==> src/rtl/cpu_clk_ctrl_pkg.sv <==
// Shared definitions for the CPU run/step clock controller: state encoding
// and debounce lengths for hardware builds and for simulation.
package cpu_ctrl_pkg;

  localparam int STATE_W = 2;

  typedef enum logic [STATE_W-1:0] {
    HALT      = 2'd0,
    RUN       = 2'd1,
    STEP_WAIT = 2'd2
  } state_t;

  // 20 ms at 50 MHz for real switches; a short window keeps simulations quick
  localparam int DEBOUNCE_CYCLES_HW  = 1_000_000;
  localparam int DEBOUNCE_CYCLES_SIM = 4;

  // Counter width able to hold DEBOUNCE_CYCLES-1, never narrower than one bit
  function automatic int debounce_cnt_w(input int cycles);
    return (cycles < 2) ? 1 : $clog2(cycles);
  endfunction

endpackage

==> src/rtl/cpu_clk_ctrl_debounce_sync.sv <==
// Two-flop synchroniser followed by a debouncer: the stable level follows the
// input only after it has differed for DEBOUNCE_CYCLES consecutive samples.
module debounce_sync
  import cpu_ctrl_pkg::*;
#(
  parameter int DEBOUNCE_CYCLES = DEBOUNCE_CYCLES_HW
) (
  input  logic sys_clk,
  input  logic rst_n,
  input  logic raw,
  output logic stable
);

  localparam int CW = debounce_cnt_w(DEBOUNCE_CYCLES);
  localparam logic [CW-1:0] CNT_LAST = CW'(DEBOUNCE_CYCLES - 1);

  logic          sync1;
  logic          sync2;
  logic [CW-1:0] cnt;

  always_ff @(posedge sys_clk or negedge rst_n) begin
    if (!rst_n) begin
      sync1  <= 1'b0;
      sync2  <= 1'b0;
      cnt    <= '0;
      stable <= 1'b0;
    end else begin
      sync1 <= raw;
      sync2 <= sync1;
      // Any sample matching the current level restarts the window
      if (sync2 != stable) begin
        if (cnt == CNT_LAST) begin
          stable <= sync2;
          cnt    <= '0;
        end else begin
          cnt <= cnt + CW'(1);
        end
      end else begin
        cnt <= '0;
      end
    end
  end

endmodule

==> src/rtl/cpu_clk_ctrl.sv <==
// Run/step controller: turns the divided clock into a one-cycle CPU enable,
// gated by debounced run switch and step button, and counts issued enables.
module cpu_clk_ctrl
  import cpu_ctrl_pkg::*;
#(
  parameter int DEBOUNCE_CYCLES = DEBOUNCE_CYCLES_HW,
  parameter int CNT_W           = 32
) (
  input  logic             sys_clk,
  input  logic             rst_n,
  input  logic             div_clk,
  input  logic             run_sw,
  input  logic             step_btn,
  output logic             cpu_en,
  output logic [CNT_W-1:0] cycle_cnt,
  output logic             running,
  output logic             step_pending
);

  state_t state;
  state_t state_nxt;
  logic   div_d;
  logic   div_rise;
  logic   run_stable;
  logic   step_stable;
  logic   step_stable_d;
  logic   step_press;

  debounce_sync #(.DEBOUNCE_CYCLES(DEBOUNCE_CYCLES)) u_run_db (
    .sys_clk (sys_clk),
    .rst_n   (rst_n),
    .raw     (run_sw),
    .stable  (run_stable)
  );

  debounce_sync #(.DEBOUNCE_CYCLES(DEBOUNCE_CYCLES)) u_step_db (
    .sys_clk (sys_clk),
    .rst_n   (rst_n),
    .raw     (step_btn),
    .stable  (step_stable)
  );

  // div_clk is already a sys_clk-domain register, so a single delay suffices
  assign div_rise   = div_clk & ~div_d;
  assign step_press = step_stable & ~step_stable_d;

  always_ff @(posedge sys_clk or negedge rst_n) begin
    if (!rst_n) begin
      div_d         <= 1'b0;
      step_stable_d <= 1'b0;
      state         <= HALT;
    end else begin
      div_d         <= div_clk;
      step_stable_d <= step_stable;
      state         <= state_nxt;
    end
  end

  always_comb begin
    state_nxt = state;
    case (state)
      HALT: begin
        if (run_stable) begin
          state_nxt = RUN;
        end else if (step_press) begin
          state_nxt = STEP_WAIT;
        end
      end
      RUN: begin
        if (!run_stable) begin
          state_nxt = HALT;
        end
      end
      STEP_WAIT: begin
        if (div_rise) begin
          state_nxt = run_stable ? RUN : HALT;
        end
      end
      default: state_nxt = HALT;
    endcase
  end

  // A rise seen in the cycle RUN is left still produces its pulse
  always_ff @(posedge sys_clk or negedge rst_n) begin
    if (!rst_n) begin
      cpu_en    <= 1'b0;
      cycle_cnt <= '0;
    end else begin
      cpu_en <= div_rise & ((state == RUN) | (state == STEP_WAIT));
      if (cpu_en) begin
        cycle_cnt <= cycle_cnt + CNT_W'(1);
      end
    end
  end

  assign running      = (state == RUN);
  assign step_pending = (state == STEP_WAIT);

endmodule

==> config.mk <==
export PLATFORM = asap7
export DESIGN_NAME = cpu_clk_ctrl
export DESIGN_NICKNAME = d
export VERILOG_FILES = /design/src/rtl/cpu_clk_ctrl_pkg.sv /design/src/rtl/cpu_clk_ctrl_debounce_sync.sv /design/src/rtl/cpu_clk_ctrl.sv
export SDC_FILE = /design/constraint.sdc
export NUM_CORES = 1
export LEC_CHECK = 0
export BUFFER_PORTS_ARGS = -buffer_cell BUFx3_ASAP7_75t_R
export CORE_MARGIN = 2
export CORE_UTILIZATION = 64
export CORNER = BC
export CTS_CLUSTER_SIZE = 16
export DETAILED_ROUTE_END_ITERATION = 10
export GPL_TIMING_DRIVEN = 0
export PLACE_DENSITY = 0.87
export SLEW_MARGIN = 20
export SYNTH_ARGS = -nofsm -noshare
export SYNTH_HDL_FRONTEND = slang
export SYNTH_SLANG_ARGS = --single-unit
==> constraint.sdc <==
# times in ps, capacitances in fF
create_clock -name sys_clk -period 400 [get_ports sys_clk]
set_input_delay 40 -clock sys_clk [delete_from_list [all_inputs] [get_ports sys_clk]]
set_output_delay 40 -clock sys_clk [all_outputs]
set_load 10 [all_outputs]
# [Word-level counts from Yosys, hierarchy flattened]
# Cells that the tools add are included.
# W data, S select, Z words.
[classes] add_sub_neg=3 eq_ne=9 mux=10 bitwise=6 reduce_logical=4
[ops] cell="$mux W20" n=4
[ops] cell="$add A20 B1 Y20 const B" n=2
[ops] cell="$eq A20 B20 Y1 const B" n=2
[ops] cell="$add A32 B1 Y32 const B" n=1
[ops] cell="$mux W2" n=4
[ops] cell="$pmux W2 S3" n=1
[ops] cell="$reduce_and A2 Y1" n=2
[ops] cell="$and A1 B1 Y1" n=3
[ops] cell="$ne A3 B2 Y1 const B" n=1
[ops] cell="$reduce_and A3 Y1" n=1
[ops] cell="$eq A2 B1 Y1 const B" n=1
[ops] cell="$eq A2 B2 Y1 const B" n=1
[ops] cell="$logic_not A2 Y1" n=1
[ops] cell="$ne A1 B1 Y1" n=2
[ops] cell="$ne A2 B1 Y1 const B" n=1
[ops] cell="$ne A2 B2 Y1 const B" n=1
[ops] cell="$not A1 Y1" n=2
[ops] cell="$mux W1" n=1
[ops] cell="$or A1 B1 Y1" n=1
[word_totals] register_bits=83 inputBits=5 output_inout_bits=35

# [Logic depth before layout (Yosys ltp)]
# Gate-level depths: netlist of run 1.
[depth] depth_word=5 depth_mapped=7 depth_no_buf=5

# [Cells and area by module]
# From an unflattened synthesis of run 1, not the netlist that was laid out.
[hier_totals] hier_cells=383 hier_area_um2=61.323
[by_module_without_submodules] mod="debounce_sync" instances=2 cells_per_inst=111 area_per_inst_um2=18.021
[by_module_without_submodules] mod="cpu_clk_ctrl" instances=1 cells_per_inst=161 area_per_inst_um2=25.282

# [Worst setup path after synthesis of run 1]
# No wires, ideal clock.
[synth_path] path_kind="reg2reg" startpoint="reg u_run_db.cnt[0]" endpoint="reg u_run_db.cnt[17]" arrival_time_ps=239.7 setup_slack_ps=145.7 path_stages_with_launch=8 path_cell_list="DFFASRHQNx1 -> OR5x1 -> BUFx2 -> OR5x1 -> BUFx2 -> OR5x1 -> XOR2x2 -> AND2x2"
[synth_between] elab_chain_len=3
[synth_lines] element="from (decl)" line_no="cpu_clk_ctrl_debounce_sync.sv:19" source="logic [CW-1:0] cnt;"
[synth_lines] element="from (signal assigned)" line_no="cpu_clk_ctrl_debounce_sync.sv:36" source="cnt <= cnt + CW'(1);"
[synth_lines] element="$add A20 B1 Y20 / $eq A20 B20 Y1 (equally long branches)" line_no="cpu_clk_ctrl_debounce_sync.sv:36, cpu_clk_ctrl_debounce_sync.sv:32"
[synth_lines] element="$mux W20 *" line_no="cpu_clk_ctrl_debounce_sync.sv:32" source="if (cnt == CNT_LAST) begin"
[synth_lines] element="$mux W20 *" line_no="cpu_clk_ctrl_debounce_sync.sv:31" source="if (sync2 != stable) begin"
# Every way passes the cells marked *; elsewhere a longest branch is shown, timed or not.
# A chain may end at the register's enable or synchronous reset.

# [Final worst setup path of run 1]
# Ends and elaborated chain as after synthesis.

==> run_results.csv, run 1 <==
group,metric,value,unit
run_status,status,"finished clean",
sta,finalWorstSetupSlack,132,ps
clocking,holdBufCountCts,5,
sta,fin_crit_sh,67.1,%
clocking,ctsRootBufferMaster,"BUFx2",
pwr,pwr_density_cell,5530,nW/µm²
drt,num_vias,3556,
drt,drt-m2-wl,339,µm
cells_and_area,final_cells,559,
drt,drc,0,
critical_path,max_stage_delay,58,ps
synthesis,synth-seq-cells,83,
pwr,p_clk_share,44.3,%
synthesis,avgSynthCellArea,0.161,µm²
clocking,clock_path_buffers,2,
min_path,hp-class,"input pin to flip-flop",
drt,drt-initial-drc-count,116,
cells_and_area,drive_gt1_share,27.5,%
grt,grt-ovfl-total,0,
pwr,p_int,0.243,mW
critical_path,crit_top_cell,"OR5x1",
synthesis,ys.warnings.count,1,
placement,hpwl,666,µm
pwr,pwr-share-seq,48.9,%
clocking,cts_buffers,9,
critical_path,rrSetupSlack,132,ps
cells_and_area,final_util,78.5,%
sta,clock.fmax,3720,MHz
sta,hold_viol,0,
pwr,p_total,0.370,mW
sta,min_period,268,ps
critical_path,reg2reg_depth,7,
pwr,switching_share,34.2,%
synthesis,async_reset_ff_share,100,%
drt,drtPass1Iterations,3,
synthesis,synth_cells,349,
drt,m4WireLength,75,µm
clocking,cts_resized,0,
cells_and_area,n_antenna_cell,0,
pwr,pwr-share-comb,6.8,%
placement,pre_cts_ws,137,ps
run,max_cap_violations,0,
critical_path,critPathKind,"flip-flop to flip-flop",
floorplanning,fp.dieArea,179,µm²
sta,setup_violations,0,
critical_path,critPathArrivalTime,304,ps
grt,grt_pass1_vias,3276,
clocking,clock_sinks,83,
floorplanning,die_x,13.4,µm
pwr,switchingPower,0.126,mW
clocking,cts.clk_slew.worst_paths,30,ps
drt,ant_nets,0,
sta,tightest_slew,239,ps
clocking,htreeDepth,3,
synthesis,synth_most_common_cell,"DFFASRHQNx1",
placement,place.port_buffers,39,
critical_path,endpoint_kind,"flip-flop",
floorplanning,initial_core_util,65.9,%
critical_path,r2r-end,"u_run_db.cnt[17]",
critical_path,crit_path_max_fanout,8,
critical_path,crit_start,"u_run_db.cnt[0]",
sta,finalMaxSlewViolations,0,
synthesis,yosys.area.top_type_share,56.0,%
drt,route.m3.wl,461,µm
critical_path,cp_num_buf_inv,2,
floorplanning,core,85.3,µm²
sta,rsz0062_at_grt,"no",
critical_path,worstSetupEndpoint,"u_run_db.cnt[17]",
drt,wl_per_cell,1.61,µm
critical_path,crit_chain,"OR5x1 -> BUFx2 -> OR5x1 -> BUFx2 -> OR5x1 -> XOR2x2 -> AND2x2",
grt,grtUsageTotal,6.24,%
critical_path,required,435,ps
pwr,ir_worst_vdd,1.71,mV
pwr,leakagePower,31.2,nW
synthesis,ys_top_cells_by_area,"DFFASRHQNx1 (56%), XNOR2x2 (5.1%), AND3x1 (4.8%)",
sta,skew,5.01,ps
synthesis,netlist_top_cells_count,"DFFASRHQNx1 (83), INVx1 (48), AND3x1 (31)",
critical_path,critical_path.top_delay_family,"simple AND/OR/NAND/NOR gates",
critical_path,worst_path_max_delay_cell,"DFFASRHQNx1",
synthesis,synthDistinctLibCells,22,
cells_and_area,fin_nets,491,
synthesis,ys_seq_area_share,56.0,%
synthesis,synth_top_flop_cell,"DFFASRHQNx1",
clocking,clock_latency,48,ps
cells_and_area,syn_to_final_growth,19.0,%
sta,slew_headroom,25.4,%
critical_path,r2r_start,"u_run_db.cnt[0]",
synthesis,syn_area,56.2,µm²
placement,dp.cells,538,
critical_path,cp_num_cells,7,
drt,drt-total-wl,899,µm
floorplanning,rows,34,
grt,grt_start_max_net_pins,84,
clocking,cts_tree,"done",
sta,timing.setup.tns,0,ps
floorplanning,ioPinCount,40,
critical_path,crit_path_start_kind,"flip-flop",
synthesis,yosys.area.top_type,"DFFASRHQNx1",
grt,grt_pass1_wl,1510,µm
drt,drt-vias-per-instance,6.36,
floorplanning,die_h,13.4,µm
clocking,cts_setup_buffers,0,
placement,place_congestion,0.537,
-- final cells by class --
cell class	instances	area, µm²
sequential	83	31.5
multi-input combinational	209	21.9
fill	405	18.4
timing repair buffer	44	3.78
tie	83	3.63
inverter	48	2.10
tap	68	1.98
clock buffer	12	1.04
buffer	8	0.729
clock inverter	4	0.292
-- kinds of logic after synthesis --
kind of cell / count (synthesis) / share of synthesized area [%]
AO/OA/AOI/OAI: 26 / 5.21
flip-flops: 83 / 56.0
buffers and inverters: 56 / 5.03
other: 1 / 0.0778
AND/OR/NAND/NOR: 152 / 24.8
XOR/XNOR: 31 / 8.92
-- routing by layer --
layer,GRT usage [%],vias to the layer above,part of all wire (%)
M4,1.74,30,8.3
M6,0,0,0
M1,-,1341,-
M3,12.5,205,51
M5,1.81,0,2.4
M7,0,-,0
M2,14.4,1980,38
-- how the worst min path moves through the flow --
stage	startpoint	to	slack [ps]	cells past startpoint
after global routing	div_clk	div_d	0.3	2
final	div_clk	div_d	4	2
after CTS	div_clk	div_d	3	2
after detailed placement	u_step_db.sync1	u_step_db.sync2	32	1
after global placement	u_run_db.sync1	u_run_db.sync2	31	1
after floorplan	rst_n	cpu_en	23	0
-- metrics by stage --
stage               cell area, µm²  hold slack [ps]
detailed placement            65.2             31.9
finish                        66.9             3.62
global placement              65.2             31.0
global route                  66.9            0.279
floorplan                     59.8             23.1
CTS                           66.9             2.85
-- layout by cell type (no fill, tap or decap) --
cell type	Yosys	layout
NAND2x1	26	26
NOR2x1	5	5
INVx1	48	48
XNOR2x2	18	18
BUFx6f	2	2
AND2x2	20	20
BUFx3	0	39
AND4x1	4	4
OR5x1	10	10
DFFASRHQNx1	83	83
INVx3	0	4
OA21x2	5	5
BUFx2	6	22
XNOR2x1	3	3
XOR2x2	10	10
OR2x2	11	11
OAI21x1	16	16
TIEHIx1	1	83
AOI21x1	1	1
OA211x2	3	3
AO21x1	1	1
OR3x1	25	25
BUFx12	0	1
OR4x1	20	20
AND3x1	31	31
-- power groups by stage --
stage	Clock [mW]	Sequential, mW	Combinational (mW)
after global routing	0.174	0.181	0.0268
after global placement	0	0.187	0.0233
after detailed placement	0	0.187	0.0235
final	0.164	0.181	0.0251
after floorplan	0	0.186	0.0154
after CTS	0.165	0.181	0.0246
-- flip-flops by register name, indices dropped and copies added (netlist names), 2 cells and up --
name / count
cycle_cnt: 32
state: 2
u_run_db.cnt: 20
u_step_db.cnt: 20
Note: power is estimated with default switching activity, not from simulation.
==> inputs of run 2 (changes only) <==
Settings changed: CORE_UTILIZATION 64 to 54, PLACE_DENSITY 0.87 to 0.78.
Clock period 400 ps to 240 ps, I/O delays scaled along.
==> run_results.csv, run 2 (same netlist as run 1, synthesis figures left out) <==
group,metric,value,unit
floorplanning,ioPinCount,40,
cells_and_area,reg.largest.list,"cycle_cnt: 32 flops, u_run_db.cnt: 20 flops, u_step_db.cnt: 20 flops",
drt,drt-total-wl,942,µm
sta,setup_violations,0,
sta,skew,5.57,ps
floorplanning,initial_core_util,55.7,%
critical_path,crit_path_max_fanout,9,
drt,num_vias,3651,
pwr,p_clk_share,44.4,%
sta,rsz0062_at_grt,"yes",
clocking,cts_resized,0,
pwr,ir_worst_vdd,3.91,mV
placement,dp.cells,544,
pwr,p_int,0.403,mW
clocking,cts_buffers,9,
floorplanning,fp.dieArea,202,µm²
drt,ant_nets,0,
grt,grtUsageTotal,5.77,%
clocking,cts.clk_slew.worst_paths,32,ps
critical_path,cp_num_buf_inv,2,
drt,drt-initial-drc-count,144,
cells_and_area,syn_to_final_growth,24.1,%
floorplanning,core,101,µm²
grt,grt_start_max_net_pins,84,
sta,slew_headroom,35.8,%
critical_path,critPathArrivalTime,272,ps
clocking,cts_tree,"done",
pwr,leakagePower,35.2,nW
critical_path,crit_chain,"OR5x1 -> OR4x1 -> BUFx6f -> OR4x1 -> BUFx6f -> OR5x1 -> XNOR2x1",
run_status,status,"finished clean",
pwr,pwr_density_cell,9040,nW/µm²
critical_path,max_stage_delay,53,ps
clocking,clock_sinks,83,
critical_path,required,276,ps
pwr,switching_share,36.1,%
cells_and_area,n_antenna_cell,0,
pwr,p_total,0.631,mW
drt,drc,0,
clocking,ctsRootBufferMaster,"BUFx2",
critical_path,crit_path_start_kind,"flip-flop",
cells_and_area,fillCellCount,503,
cells_and_area,fin_nets,522,
pwr,pwr-share-comb,8.1,%
sta,fin_crit_sh,98.5,%
sta,min_period,236,ps
floorplanning,die_h,14.2,µm
drt,drtPass1Iterations,2,
clocking,htreeDepth,3,
drt,wl_per_cell,1.58,µm
cells_and_area,largest_reg_flops,32,
placement,place.port_buffers,39,
critical_path,endpoint_kind,"flip-flop",
grt,grt_pass1_vias,3403,
cells_and_area,layout_common_cells,"DFFASRHQNx1 (83), TIEHIx1 (83), BUFx3 (67), INVx1 (48), AND3x1 (31)",
pwr,switchingPower,0.228,mW
placement,hpwl,652,µm
drt,drt-vias-per-instance,6.13,
cells_and_area,final_cells,596,
sta,clock.fmax,4230,MHz
critical_path,critical_path.top_delay_family,"simple AND/OR/NAND/NOR gates",
critical_path,worst_path_max_delay_cell,"DFFASRHQNx1",
sta,finalMaxSlewViolations,0,
run,max_cap_violations,0,
cells_and_area,drive_gt1_share,31.8,%
cells_and_area,top_register,"cycle_cnt",
floorplanning,die_x,14.2,µm
sta,tightest_slew,206,ps
grt,grt_pass1_wl,1560,µm
floorplanning,rows,37,
min_path,hp-class,"input pin to flip-flop",
critical_path,critPathKind,"flip-flop to flip-flop",
placement,place_congestion,0.533,
grt,grt-ovfl-total,0,
clocking,clock_latency,49,ps
clocking,clock_path_buffers,2,
pwr,pwr-share-seq,47.5,%
sta,hold_viol,0,
-- run 2: cell types whose count changed in the layout (fill, tap and decap cells not counted), sizes merged --
cell and change:
BUF +30, INV +1
-- run 2: path summary, 6_finish.rpt --
path,startpoint,end,slack [ps],cells past startpoint
max reg2reg,cycle_cnt[7],cycle_cnt[31],4,7
min in group asynchronous,rst_n,cycle_cnt[10],11,2
min reg2reg,u_run_db.sync1,u_run_db.sync2,27,1
min,step_btn,u_step_db.sync1,5,4
max in group asynchronous,rst_n,u_step_db.cnt[4],173,2
max,cycle_cnt[7],cycle_cnt[31],4,7
-- run 2: cell type report --
class / count / area [µm²] / share of cell area, %
multi-input combinational: 209 / 21.9 / 31.4
timing repair buffer: 77 / 6.59 / 9.45
clock inverter: 5 / 0.452 / 0.648
clock buffer: 11 / 0.904 / 1.30
inverter: 48 / 2.10 / 3.01
tie: 83 / 3.63 / 5.20
sequential: 83 / 31.5 / 45.1
buffer: 6 / 0.583 / 0.836
tap: 74 / 2.16 / 3.09
-- run 2: repair_timing --
| item | CTS | global route |
|---|---|---|
| setup buffers | 14 | 14 |
| hold endpoints to repair | 6 | 3 |
| hold buffers | 9 | 1 |
| pin swaps | 4 | 8 |
| setup endpoints to repair | 17 | 9 |
-- run 2: power by group through the flow --
stage                     registers, mW  clock network, mW  logic, mW
after detailed placement          0.311                  0     0.0392
after CTS                         0.299              0.284     0.0487
after global routing              0.300              0.298     0.0549
final                             0.299              0.280     0.0514
after global placement            0.311                  0     0.0390
after floorplan                   0.311                  0     0.0257
-- run 2: worst reg2reg max path: stages (launching register included) --
cell and delay, ps:
DFFASRHQNx1 53, OR5x1 31, OR4x1 30, BUFx6f 16, OR4x1 30, BUFx6f 17, OR5x1 38, XNOR2x1 10
-- run 2: through the flow --
step / cell area [µm²] / util, % / setup TNS, ps / hold slack (ps) / worst slack, ps
2_1_floorplan: 59.8 / - / -10.3 / 7.10 / -5.13
3_3_place_gp: 65.4 / 64.8 / -75.6 / 24.2 / -13.5
3_5_place_dp: 65.4 / 64.8 / -93.5 / 24.3 / -14.5
4_1_cts: 68.6 / 68.0 / -1.29 / 3.40 / -1.29
5_1_grt: 69.8 / 69.2 / -4.18 / 2.31 / -4.18
6_report: 69.8 / 69.2 / 0 / 5.26 / 3.53
-- run 2: layer usage --
layer	track usage (%)	vias to the layer above	wire, µm	share of wire, %
M7	0	-	0	0
M6	0	0	0	0
M5	1.81	0	24	2.5
M4	1.47	30	82	8.7
M3	11.3	204	471	50
M2	13.6	2014	364	39
M1	-	1403	-	-
==> inputs of run 3 (changes only) <==
Settings changed: REMOVE_ABC_BUFFERS set to 1.
==> run_results.csv, run 3 (same netlist as run 1, synthesis figures left out) <==
group,metric,value,unit
run_status,status,"finished clean",
floorplanning,core,101,µm²
min_path,hp-class,"input pin to async pin",
placement,hpwl,640,µm
pwr,ir_worst_vdd,3.99,mV
sta,hold_viol,0,
clocking,clock_sinks,83,
critical_path,crit_path_max_fanout,8,
drt,ant_nets,0,
pwr,switching_share,32.9,%
critical_path,r2r-end,"cycle_cnt[31]",
drt,drt-vias-per-instance,6.28,
drt,route.m3.wl,466,µm
clocking,cts.clk_slew.worst_paths,31,ps
clocking,htreeDepth,3,
sta,fin_crit_sh,98.5,%
cells_and_area,fin_nets,509,
critical_path,crit_path_start_kind,"flip-flop",
pwr,switchingPower,0.215,mW
critical_path,rrSetupSlack,4,ps
drt,drt-m2-wl,355,µm
critical_path,crit_start,"cpu_en",
sta,skew,4.71,ps
cells_and_area,syn_to_final_growth,22.4,%
grt,grt_start_max_net_pins,84,
drt,drc,0,
cells_and_area,drive_gt1_share,31.0,%
pwr,leakagePower,33.8,nW
cells_and_area,stdcell_area,68.8,µm²
grt,grt_pass1_wl,1540,µm
clocking,clock_latency,48,ps
floorplanning,rows,37,
grt,grt-ovfl-total,0,
critical_path,r2r_start,"cpu_en",
pwr,p_int,0.440,mW
cells_and_area,largest_reg_flops,32,
cells_and_area,reg.largest.list,"cycle_cnt: 32 flops, u_run_db.cnt: 20 flops, u_step_db.cnt: 20 flops",
drt,drt-initial-drc-count,115,
pwr,pwr-share-seq,45.7,%
floorplanning,fp.dieArea,202,µm²
pwr,pwr_density_cell,9520,nW/µm²
floorplanning,ioPinCount,40,
clocking,clock_path_buffers,2,
run,max_cap_violations,0,
grt,grt_pass1_vias,3294,
pwr,p_clk_share,46.8,%
critical_path,worstSetupEndpoint,"cycle_cnt[31]",
sta,min_period,236,ps
critical_path,endpoint_kind,"flip-flop",
drt,wl_per_cell,1.59,µm
drt,drt-total-wl,928,µm
sta,clock.fmax,4230,MHz
clocking,cts_tree,"done",
critical_path,reg2reg_depth,5,
cells_and_area,top_register,"cycle_cnt",
critical_path,critPathKind,"flip-flop to flip-flop",
clocking,ctsRootBufferMaster,"BUFx2",
drt,num_vias,3660,
pwr,pwr-share-comb,7.5,%
sta,setup_violations,0,
sta,slew_headroom,34.2,%
floorplanning,die_h,14.2,µm
placement,place.port_buffers,39,
critical_path,required,274,ps
cells_and_area,n_antenna_cell,0,
cells_and_area,fillCellCount,502,
drt,m4WireLength,86,µm
placement,postPlaceCellArea,64.6,µm²
cells_and_area,layout_common_cells,"DFFASRHQNx1 (83), TIEHIx1 (83), BUFx3 (60), INVx1 (48), AND3x1 (31)",
clocking,cts_buffers,9,
grt,grtUsageTotal,5.70,%
drt,drtPass1Iterations,4,
sta,holdWs,6.08,ps
sta,tightest_slew,210,ps
placement,place_congestion,0.521,
floorplanning,initial_core_util,55.7,%
floorplanning,die_x,14.2,µm
sta,finalMaxSlewViolations,0,
critical_path,critPathArrivalTime,271,ps
[run 3: changes by cell type in the layout (fill, tap and decap cells not counted), sizes merged]
cell / change
BUF: -11
INV: -2
[run 3: power by group through the flow]
stage,Combinational [mW],Sequential (mW),Clock [mW]
6_report,0.0493,0.299,0.307
3_3_place_gp,0.0383,0.311,0
2_1_floorplan,0.0250,0.311,0
5_1_grt,0.0528,0.299,0.324
3_5_place_dp,0.0387,0.311,0
4_1_cts,0.0483,0.299,0.308
[run 3: cell type report]
cell class	count	area [µm²]	area share, %
Clock buffer	13	1.31	1.91
Clock inverter	3	0.233	0.339
Inverter	48	2.10	3.05
Multi-Input combinational cell	209	22.0	31.9
Sequential cell	83	31.5	45.7
Tap cell	74	2.16	3.13
Tie cell	83	3.63	5.27
Timing Repair Buffer	70	5.98	8.68
[run 3: how the worst min path moves through the flow]
stage | start | slack, ps | endpoint | cells after the start
floorplan | rst_n | 7 | cpu_en | 0
global placement | step_btn | 24 | u_step_db.sync1 | 1
detailed placement | run_sw | 24 | u_run_db.sync1 | 1
CTS | run_sw | 6 | u_run_db.sync1 | 4
global route | step_btn | 5 | u_step_db.sync1 | 4
finish | rst_n | 6 | cycle_cnt[7] | 2
[run 3: what timing repair did]
| action | CTS | global route |
|---|---|---|
| hold buffers | 9 | 1 |
| pin swaps | 5 | 4 |
| setup endpoints to repair | 18 | 9 |
| setup buffers | 14 | 7 |
| hold endpoints to repair | 6 | 6 |
| resized for setup | 5 | 0 |
[run 3: layer usage]
| metal | share of wire (%) | GRT usage [%] | vias up |
|---|---|---|---|
| M3 | 50 | 11.2 | 222 |
| M6 | 0 | 0 | 0 |
| M1 | - | - | 1377 |
| M7 | 0 | 0 | - |
| M4 | 9.3 | 2.01 | 27 |
| M2 | 38 | 13.4 | 2034 |
| M5 | 2.0 | 1.28 | 0 |
[run 3: through the flow]
step                total power, mW  instances  setup WS, ps  setup TNS [ps]  util (%)
floorplan                     0.336        423         -12.4           -53.4         -
finish                        0.655        583          3.72               0      68.2
global placement              0.350        536         -24.3            -188      64.1
detailed placement            0.350        536         -27.8            -222      64.1
global route                  0.676        583        -0.388          -0.388      68.2
CTS                           0.655        575         -2.83           -2.83      67.6
[run 3: critical path, cell delays in order, from the launching register on]
cell,delay [ps]
DFFASRHQNx1,48
OR5x1,38
OR4x2,41
OR4x2,43
OR5x1,39
XNOR2x1,11
